$ cat config.mk
export PLATFORM = asap7
export DESIGN_NAME = mem_access_unit
export DESIGN_NICKNAME = d
export VERILOG_FILES = /design/src/rtl/mem_access_unit_pkg.sv /design/src/rtl/mem_access_unit_align.sv /design/src/rtl/mem_access_unit.sv
export SDC_FILE = /design/constraint.sdc
export NUM_CORES = 1
export LEC_CHECK = 0
export BUFFER_PORTS_ARGS = -buffer_cell BUFx2_ASAP7_75t_R
export CAP_MARGIN = 20
export CELL_PAD_IN_SITES_DETAIL_PLACEMENT = 0
export CELL_PAD_IN_SITES_GLOBAL_PLACEMENT = 2
export CORE_ASPECT_RATIO = 1.75
export CORE_UTILIZATION = 35
export CORNER = TC
export CTS_CLUSTER_SIZE = 40
export DETAILED_ROUTE_END_ITERATION = 8
export PLACE_DENSITY = 0.93
export SLEW_MARGIN = 20
export SYNTH_ARGS = -nofsm -noshare
export SYNTH_HDL_FRONTEND = slang
export SYNTH_SLANG_ARGS = --single-unit
export TNS_END_PERCENT = 1
$ cat constraint.sdc
# times in ps, capacitances in fF
create_clock -name clk -period 750 [get_ports clk]
set_clock_uncertainty 5 [all_clocks]
set_input_delay 37.5 -clock clk [delete_from_list [all_inputs] [get_ports clk]]
set_output_delay 37.5 -clock clk [all_outputs]
set_load 1 [all_outputs]
$ cat src/rtl/mem_access_unit_pkg.sv
// Shared types and helpers for the data-memory access unit.
package mem_access_unit_pkg;

  typedef enum logic [2:0] {
    MEM_NO = 3'd0,
    MEM_B  = 3'd1,
    MEM_H  = 3'd2,
    MEM_W  = 3'd3,
    MEM_D  = 3'd4,
    MEM_UB = 3'd5,
    MEM_UH = 3'd6,
    MEM_UW = 3'd7
  } mem_op_enum;

  typedef enum logic [1:0] {
    IDLE   = 2'd0,
    REQ    = 2'd1,
    WAIT_R = 2'd2,
    RESP   = 2'd3
  } mem_state_enum;

  // Access width in bytes; MEM_NO reports 1 so it never looks misaligned.
  function automatic logic [3:0] mem_size_bytes(mem_op_enum op);
    case (op)
      MEM_H, MEM_UH: return 4'd2;
      MEM_W, MEM_UW: return 4'd4;
      MEM_D:         return 4'd8;
      default:       return 4'd1;
    endcase
  endfunction

  function automatic logic mem_is_unsigned(mem_op_enum op);
    return (op == MEM_UB) || (op == MEM_UH) || (op == MEM_UW);
  endfunction

endpackage

$ cat src/rtl/mem_access_unit_align.sv
// Byte-lane steering for the 64-bit data bus: store lane shift and mask,
// load field extract and sign/zero extension.
// MEM_MISALIGN_CHECK_EN: flag misaligned accesses instead of forcing
// the offset to natural alignment.
module mem_data_align
  import mem_access_unit_pkg::*;
(
  input  mem_op_enum  op,
  input  logic [2:0]  off_raw,
  input  logic [63:0] wdata,
  input  logic [63:0] rdata_raw,
  output logic [63:0] wdata_lane,
  output logic [7:0]  wmask,
  output logic [63:0] rdata_ext,
  output logic        misaligned
);

  logic [3:0]  size;
  logic [2:0]  low_bits;
  logic [2:0]  off;
  logic [7:0]  base_mask;
  logic [63:0] field;
  logic        uns;

  // Lane shift, mask and load extension from the effective offset.
  always_comb begin
    size     = mem_size_bytes(op);
    low_bits = 3'(size - 4'd1);
    uns      = mem_is_unsigned(op);
`ifdef MEM_MISALIGN_CHECK_EN
    off        = off_raw;
    misaligned = (off_raw & low_bits) != 3'd0;
`else
    off        = off_raw & ~low_bits;
    misaligned = 1'b0;
`endif
    base_mask  = 8'((9'd1 << size) - 9'd1);
    wmask      = base_mask << off;
    wdata_lane = wdata << {off, 3'b000};
    field      = rdata_raw >> {off, 3'b000};
    case (size)
      4'd1:    rdata_ext = uns ? {56'd0, field[7:0]}  : {{56{field[7]}},  field[7:0]};
      4'd2:    rdata_ext = uns ? {48'd0, field[15:0]} : {{48{field[15]}}, field[15:0]};
      4'd4:    rdata_ext = uns ? {32'd0, field[31:0]} : {{32{field[31]}}, field[31:0]};
      default: rdata_ext = field;
    endcase
  end

endmodule

$ cat src/rtl/mem_access_unit.sv
// Load/store responder: accepts one core request at a time and runs it on
// the 64-bit data-memory bus. Misalignment behaviour is selected by
// MEM_MISALIGN_CHECK_EN inside mem_data_align.
//
// state  | meaning
// IDLE   | ready for a core request
// REQ    | mem_req held until mem_gnt
// WAIT_R | load granted, waiting for mem_rvalid or timeout
// RESP   | one-cycle resp_valid pulse
module mem_access_unit
  import mem_access_unit_pkg::*;
#(
  parameter int ADDR_W         = 64,
  parameter int TIMEOUT_CYCLES = 255
) (
  input  logic              clk,
  input  logic              rstn,
  input  logic              req_valid,
  output logic              req_ready,
  input  logic              req_we,
  input  mem_op_enum        req_op,
  input  logic [ADDR_W-1:0] req_addr,
  input  logic [63:0]       req_wdata,
  output logic              resp_valid,
  output logic [63:0]       resp_rdata,
  output logic              resp_err,
  output logic              mem_req,
  input  logic              mem_gnt,
  output logic              mem_we,
  output logic [ADDR_W-1:0] mem_addr,
  output logic [63:0]       mem_wdata,
  output logic [7:0]        mem_wmask,
  input  logic              mem_rvalid,
  input  logic [63:0]       mem_rdata
);

  localparam int TW = (TIMEOUT_CYCLES > 0) ? $clog2(TIMEOUT_CYCLES + 1) : 1;
  localparam logic [TW-1:0] TMAX = TW'(TIMEOUT_CYCLES);

  mem_state_enum     state, state_n;
  mem_op_enum        op_q, op_n, al_op;
  logic              we_q, we_n;
  logic [2:0]        off_q, off_n, al_off;
  logic [TW-1:0]     timer, timer_n;
  logic              req_ready_n, resp_valid_n, resp_err_n;
  logic [63:0]       resp_rdata_n, mem_wdata_n;
  logic              mem_req_n, mem_we_n;
  logic [ADDR_W-1:0] mem_addr_n;
  logic [7:0]        mem_wmask_n;
  logic [63:0]       al_wdata;
  logic [7:0]        al_wmask;
  logic [63:0]       al_rdata;
  logic              al_mis;

  // In IDLE the aligner sees the incoming request so bus outputs can be
  // registered at the handshake; afterwards it sees the latched op/offset.
  assign al_op  = (state == IDLE) ? req_op : op_q;
  assign al_off = (state == IDLE) ? req_addr[2:0] : off_q;

  mem_data_align u_align (
    .op         (al_op),
    .off_raw    (al_off),
    .wdata      (req_wdata),
    .rdata_raw  (mem_rdata),
    .wdata_lane (al_wdata),
    .wmask      (al_wmask),
    .rdata_ext  (al_rdata),
    .misaligned (al_mis)
  );

  // State, request latch, timer and all registered outputs.
  always_ff @(posedge clk or negedge rstn) begin
    if (!rstn) begin
      state      <= IDLE;
      op_q       <= MEM_NO;
      we_q       <= 1'b0;
      off_q      <= 3'd0;
      timer      <= '0;
      req_ready  <= 1'b1;
      resp_valid <= 1'b0;
      resp_err   <= 1'b0;
      resp_rdata <= 64'd0;
      mem_req    <= 1'b0;
      mem_we     <= 1'b0;
      mem_addr   <= '0;
      mem_wdata  <= 64'd0;
      mem_wmask  <= 8'd0;
    end else begin
      state      <= state_n;
      op_q       <= op_n;
      we_q       <= we_n;
      off_q      <= off_n;
      timer      <= timer_n;
      req_ready  <= req_ready_n;
      resp_valid <= resp_valid_n;
      resp_err   <= resp_err_n;
      resp_rdata <= resp_rdata_n;
      mem_req    <= mem_req_n;
      mem_we     <= mem_we_n;
      mem_addr   <= mem_addr_n;
      mem_wdata  <= mem_wdata_n;
      mem_wmask  <= mem_wmask_n;
    end
  end

  // Next-state and next-output logic.
  always_comb begin
    state_n      = state;
    op_n         = op_q;
    we_n         = we_q;
    off_n        = off_q;
    timer_n      = timer;
    req_ready_n  = req_ready;
    resp_valid_n = 1'b0;
    resp_err_n   = resp_err;
    resp_rdata_n = resp_rdata;
    mem_req_n    = mem_req;
    mem_we_n     = mem_we;
    mem_addr_n   = mem_addr;
    mem_wdata_n  = mem_wdata;
    mem_wmask_n  = mem_wmask;
    case (state)
      IDLE: begin
        if (req_valid && req_ready) begin
          op_n        = req_op;
          we_n        = req_we;
          off_n       = req_addr[2:0];
          req_ready_n = 1'b0;
          if (req_op == MEM_NO || al_mis) begin
            state_n      = RESP;
            resp_valid_n = 1'b1;
            resp_err_n   = al_mis;
            resp_rdata_n = 64'd0;
          end else begin
            state_n     = REQ;
            mem_req_n   = 1'b1;
            mem_we_n    = req_we;
            mem_addr_n  = {req_addr[ADDR_W-1:3], 3'b000};
            mem_wdata_n = req_we ? al_wdata : 64'd0;
            mem_wmask_n = req_we ? al_wmask : 8'd0;
          end
        end
      end
      REQ: begin
        if (mem_gnt) begin
          mem_req_n   = 1'b0;
          mem_we_n    = 1'b0;
          mem_addr_n  = '0;
          mem_wdata_n = 64'd0;
          mem_wmask_n = 8'd0;
          if (we_q) begin
            state_n      = RESP;
            resp_valid_n = 1'b1;
            resp_err_n   = 1'b0;
            resp_rdata_n = 64'd0;
          end else if (mem_rvalid) begin
            state_n      = RESP;
            resp_valid_n = 1'b1;
            resp_err_n   = 1'b0;
            resp_rdata_n = al_rdata;
          end else begin
            state_n = WAIT_R;
            timer_n = TW'(1);
          end
        end
      end
      WAIT_R: begin
        if (mem_rvalid) begin
          state_n      = RESP;
          resp_valid_n = 1'b1;
          resp_err_n   = 1'b0;
          resp_rdata_n = al_rdata;
          timer_n      = '0;
        end else if (TIMEOUT_CYCLES > 0 && timer == TMAX) begin
          state_n      = RESP;
          resp_valid_n = 1'b1;
          resp_err_n   = 1'b1;
          resp_rdata_n = 64'd0;
          timer_n      = '0;
        end else if (TIMEOUT_CYCLES > 0) begin
          timer_n = timer + TW'(1);
        end
      end
      RESP: begin
        state_n      = IDLE;
        req_ready_n  = 1'b1;
        resp_err_n   = 1'b0;
        resp_rdata_n = 64'd0;
      end
      default: state_n = IDLE;
    endcase
  end

endmodule

==> results.cfg, run 1 <==
[cts]
insertion_delay_ps = 83
cts-root-buf = BUFx8
clk_pin_slew_worst_paths_ps = 19
cts_tree = built
clock_path_buffers = 3
cts_buffers = 13
cts.sinks = 219
htreeDepth = 1

[routing]
drc = 0
antenna_left = 0
routedWlPerCell_um = 2.82
drtPass1Iterations = 6
dr.first_iter.drc_count = 654
wl_m3_um = 3340
drt_wl_total_um = 6640
vias_per_cell = 7.50
m2Wirelength_um = 2110
vias = 17700
route.m4.wl_um = 958

[floorplanning]
die_area_um2 = 644
core_area_um2 = 535
die_x_um = 19.6
die_y_um = 32.8
start_util_pct = 35.5
rows = 113
boundaryPins = 406

[synthesis]
synth_cell_type_count = 34
yosys_warnings = 1
syn-instance-count = 1371
syn_avg_cell_area_um2 = 0.139
synth_seq_cells = 219
synth_ff_type = DFFASRHQNx1
mappedNetlistArea_um2 = 190
async_flop_share_pct = 100
yosysSeqAreaShare_pct = 43.7

[cells_and_area]
final_core_util_pct = 46.6
syn2layout_area_growth_pct = 31.3
regArea_um2 = 83.0
layout_common_cells = BUFx2, DFFASRHQNx1, TIEHIx1, INVx1, AO21x1
multi_input_area_um2 = 87.5
antennaDiodeCount = 0
instances_no_fill = 2356
final_nets = 2324
drive_gt1_share_pct = 45.7
final_common_cell = BUFx2
fillers = 2755
final_cell_area_um2 = 250

[critical_path]
worst-setup-path-type = reg2reg
r2r_slack_ps = 105
cp.arrival_ps = 703
cp.required_ps = 808
r2r-start = state[0]$_DFFE_PN0P_
rr_endpoint = resp_rdata[37]$_DFFE_PN0P_
critPathLaunchType = flip-flop
critPathMaxFanout = 48
endpoint_kind = flip-flop
rr_worst_depth = 8

[timing]
finalMaxSlewViolations = 0
post-route-period-util_pct = 86.1
final.setup.worst_slack_ps = 105
final.setup.tns_ps = 0
finalHoldViolCount = 0
fin_crit_ps = 645
finalSetupViolations = 0
relSlewSlack_pct = 28.8
worst_pin_slew_ps = 228
max_freq_mhz = 1550
rsz0062_at_grt = false

[min_path]
hold_path.class = in2reg
hp-start = mem_rdata[58]
holdPathStages = 3
min_to = resp_rdata[26]$_DFFE_PN0P_

[place]
gp_congestion = 0.599
pre_cts_ws_ps = 120
placed_cell_area_um2 = 227
placedCellCount = 2107
port_buffers = 402
hpwlAfterDp_um = 4750

[job]
max_cap_violations = 0

[global_routing]
grt_max_degree = 134
grt_pass1_vias = 15700
grtUsageTotal_pct = 12.0
grt.overflow.total = 0
grt_first_pass_wirelength_um = 9550

[pwr]
p_per_area_nw_per_um2 = 8690
ir_drop_uv = 3410
leakagePower_nw = 185

[outcome]
status = complete, no violations
[state kept, by name (all words and copies together) (netlist names), 2 cells and up]
signal	flops
state	2
mem_wmask	8
mem_wdata	64
off_q	3
op_q	3
mem_addr	61
resp_rdata	64
timer	8
[where the power goes]
group | leakage, nW | switching [mW] | internal [mW]
registers | 32.7 | 0.0501 | 0.423
clock network | 6.83 | 0.129 | 0.114
logic | 146 | 0.767 | 0.686
[timing repair]
action,CTS,global route
endpoints found under the setup margin,0,0
endpoints found under the hold margin,184,3
hold buffers,221,3
setup buffers,0,0
[per-stage QoR]
stage          power (mW)  hold WS [ps]
6_report             2.17          2.58
5_1_grt              2.24        0.0136
4_1_cts              2.14        0.0203
3_5_place_dp         1.85          48.1
3_3_place_gp         1.83          49.2
2_1_floorplan        1.61          5.83
[cell families after synthesis]
| logic type | count (synthesis) | share of synthesized area, % |
|---|---|---|
| buffers and inverters | 345 | 10.3 |
| DFF | 219 | 43.7 |
| AOI/OAI and AO/OA | 559 | 34.2 |
| and+or+nand+nor | 246 | 11.8 |
| other | 2 | 0.0460 |
[how the worst max path moves through the flow]
stage	start	end	slack (ps)
floorplan	state[1]$_DFFE_PN0P_	resp_rdata[32]$_DFFE_PN0P_	343
finish	state[0]$_DFFE_PN0P_	resp_rdata[37]$_DFFE_PN0P_	105
CTS	state[0]$_DFFE_PN0P_	resp_rdata[37]$_DFFE_PN0P_	120
global route	state[0]$_DFFE_PN0P_	resp_rdata[21]$_DFFE_PN0P_	88
detailed placement	state[0]$_DFFE_PN0P_	resp_rdata[31]$_DFFE_PN0P_	120
global placement	state[0]$_DFFE_PN0P_	resp_rdata[31]$_DFFE_PN0P_	127
[synthesized netlist by cell type, types with 22 or more instances]
cell,n,share of area (%)
AND2x2,127,5.8
AO21x1,178,8.2
AO221x1,97,7.4
AO22x1,94,6.5
AO32x1,30,1.8
BUFx2,116,4.4
DFFASRHQNx1,219,44
INVx1,217,5.0
OA211x2,59,3.6
OA21x2,59,3.2
OR2x2,33,1.5
OR3x1,22,1.0
[layer usage]
metal  share of wire (%)  GRT usage, %  up-vias
M6                     0             0        0
M1                     -             -     6195
M2                    32          24.6     9797
M3                    50          26.0     1508
M4                    14          4.88      173
M5                   3.4          2.64        2
M7                     0             0        -
[critical path, stage by stage, from the launching register on]
cell and delay, ps:
DFFASRHQNx1 118, NAND2x1 53, OR3x1 71, AO31x2 91, AO221x1 56, OA211x2 29, OA211x2 31, AO31x2 93
OA21x2 51
[layout make-up]
class	instances	share of cell area [%]
well taps	226	2.64
tie cells	222	3.89
repair buffers	645	19.4
inverters	217	3.80
clock buffers	15	1.55
clock inverters	7	0.362
flip-flops and latches	219	33.3
multi-input cells	805	35.1
(Power assumes the default switching activity.)
==> run 2: changes to the inputs <==
==> constraint.sdc (replaced) <==
# times in ps, capacitances in fF
create_clock -name clk -period 710 [get_ports clk]
set_clock_uncertainty 5 [all_clocks]
set_input_delay 35.5 -clock clk [delete_from_list [all_inputs] [get_ports clk]]
set_output_delay 35.5 -clock clk [all_outputs]
set_load 1 [all_outputs]
==> run 2 against run 1 <==
Against the previous run:
- combinational power grew 6%
- final cell count is 0.81% higher
- non-clock buffer count grew 18
- register-to-register slack lost 45 ps
- first-iteration DRC count down 25%
==> results.cfg, run 2 (synthesis results as in run 1) <==
[pwr]
p_comb_share_pct = 66.2
leakagePower_nw = 189
ir_drop_uv = 2940
switching_power_mw = 0.992
p_clk_share_pct = 12.3
seqPwrFrac_pct = 21.5
p_per_area_nw_per_um2 = 9180
internal-power_mw = 1.32
switching_share_pct = 42.8

[cts]
cts.sinks = 219
clock_path_buffers = 3
htreeDepth = 1
cts_buffers = 14
clk_pin_slew_worst_paths_ps = 16
insertion_delay_ps = 83
cts_hold_buf = 239
postCtsSetupBuffers = 0
cts_tree = built
cts-root-buf = BUFx8

[critical_path]
cp.arrival_ps = 709
critPathMaxFanout = 48
endpoint_kind = flip-flop
cp.required_ps = 769
critPathLaunchType = flip-flop
worst-setup-path-type = reg2reg

[routing]
dr.first_iter.drc_count = 491
routedWlPerCell_um = 2.76
drtPass1Iterations = 4
vias = 17500
drt_wl_total_um = 6550
antenna_left = 0
drc = 0
vias_per_cell = 7.37

[cells_and_area]
largestRegisters = mem_wdata x64, resp_rdata x64, mem_addr x61
antennaDiodeCount = 0
layout_common_cells = BUFx2, DFFASRHQNx1, TIEHIx1, INVx1, AO21x1
drive_gt1_share_pct = 46.2
final_nets = 2343
syn2layout_area_growth_pct = 32.6
final_common_cell = BUFx2

[global_routing]
grtUsageTotal_pct = 11.9
grt_max_degree = 134
grt_pass1_vias = 15700
grt_first_pass_wirelength_um = 9500
grt.overflow.total = 0

[place]
port_buffers = 402
gp_congestion = 0.587
hpwlAfterDp_um = 4730

[timing]
rsz0062_at_grt = false
fin_crit_ps = 650
hold_ws_ps = 4.29
finalMaxSlewViolations = 0
finalSetupViolations = 0
worst_pin_slew_ps = 235
final.setup.tns_ps = 0
post-route-period-util_pct = 91.6
finalHoldViolCount = 0
relSlewSlack_pct = 26.5
max_freq_mhz = 1540

[job]
max_cap_violations = 0

[outcome]
status = complete, no violations

[floorplanning]
core_area_um2 = 535
die_x_um = 19.6
die_area_um2 = 644
boundaryPins = 406
start_util_pct = 35.5
rows = 113
die_y_um = 32.8

[min_path]
hold_path.class = in2reg
==> run 2: cell type report <==
type	count	area, µm²
clock inverter	4	0.569
tie	222	9.71
fill	2772	283
clock buffer	19	5.03
tap	226	6.59
multi-input combinational	805	87.5
inverter	217	9.49
timing repair buffer	663	50.1
sequential	219	83.0
==> run 2: worst max-delay path: stages (launching register included) <==
cell and delay, ps:
DFFASRHQNx1 114, NAND2x1 55, OR3x1 72, AO31x2 91
AO221x1 56, OA211x2 30, OA211x2 31, AO31x2 93
OA31x2 60
==> run 2: layer usage <==
metal / up-vias / global-route usage [%] / routed length (µm)
M1: 6233 / - / -
M5: 0 / 2.66 / 225
M7: - / 0 / 0
M2: 9674 / 24.4 / 2030
M6: 0 / 0 / 0
M4: 162 / 4.48 / 937
M3: 1440 / 26.1 / 3350
==> run 2: stage by stage <==
step	util, %	power (mW)	cell area (µm²)	instances	setup slack [ps]
floorplan	-	1.70	200	1591	303
global placement	42.5	1.94	227	2108	85.2
detailed placement	42.5	1.95	227	2108	78.1
CTS	46.8	2.30	251	2370	74.7
global route	47.1	2.40	252	2375	40.9
finish	47.1	2.31	252	2375	59.9
==> run 2: worst paths after layout <==
check,start,to,slack [ps],cells past startpoint
worst max-delay path,state[1]$_DFFE_PN0P_,resp_rdata[31]$_DFFE_PN0P_,60,8
worst min-delay path,req_wdata[15],mem_wdata[47]$_DFFE_PN0P_,4,3
worst max register to register,state[1]$_DFFE_PN0P_,resp_rdata[31]$_DFFE_PN0P_,60,8
worst min register to register,mem_wmask[6]$_DFFE_PN0P_,mem_wmask[6]$_DFFE_PN0P_,53,1
max in group asynchronous,rstn,mem_addr[23]$_DFFE_PN0P_,564,6
min in group asynchronous,rstn,resp_rdata[24]$_DFFE_PN0P_,9,5
==> run 2: power by group through the flow <==
stage	Clock, mW	Combinational (mW)	Sequential, mW
global route	0.299	1.60	0.503
CTS	0.289	1.51	0.497
global placement	0	1.44	0.503
finish	0.285	1.53	0.497
detailed placement	0	1.45	0.504
floorplan	0	1.21	0.492
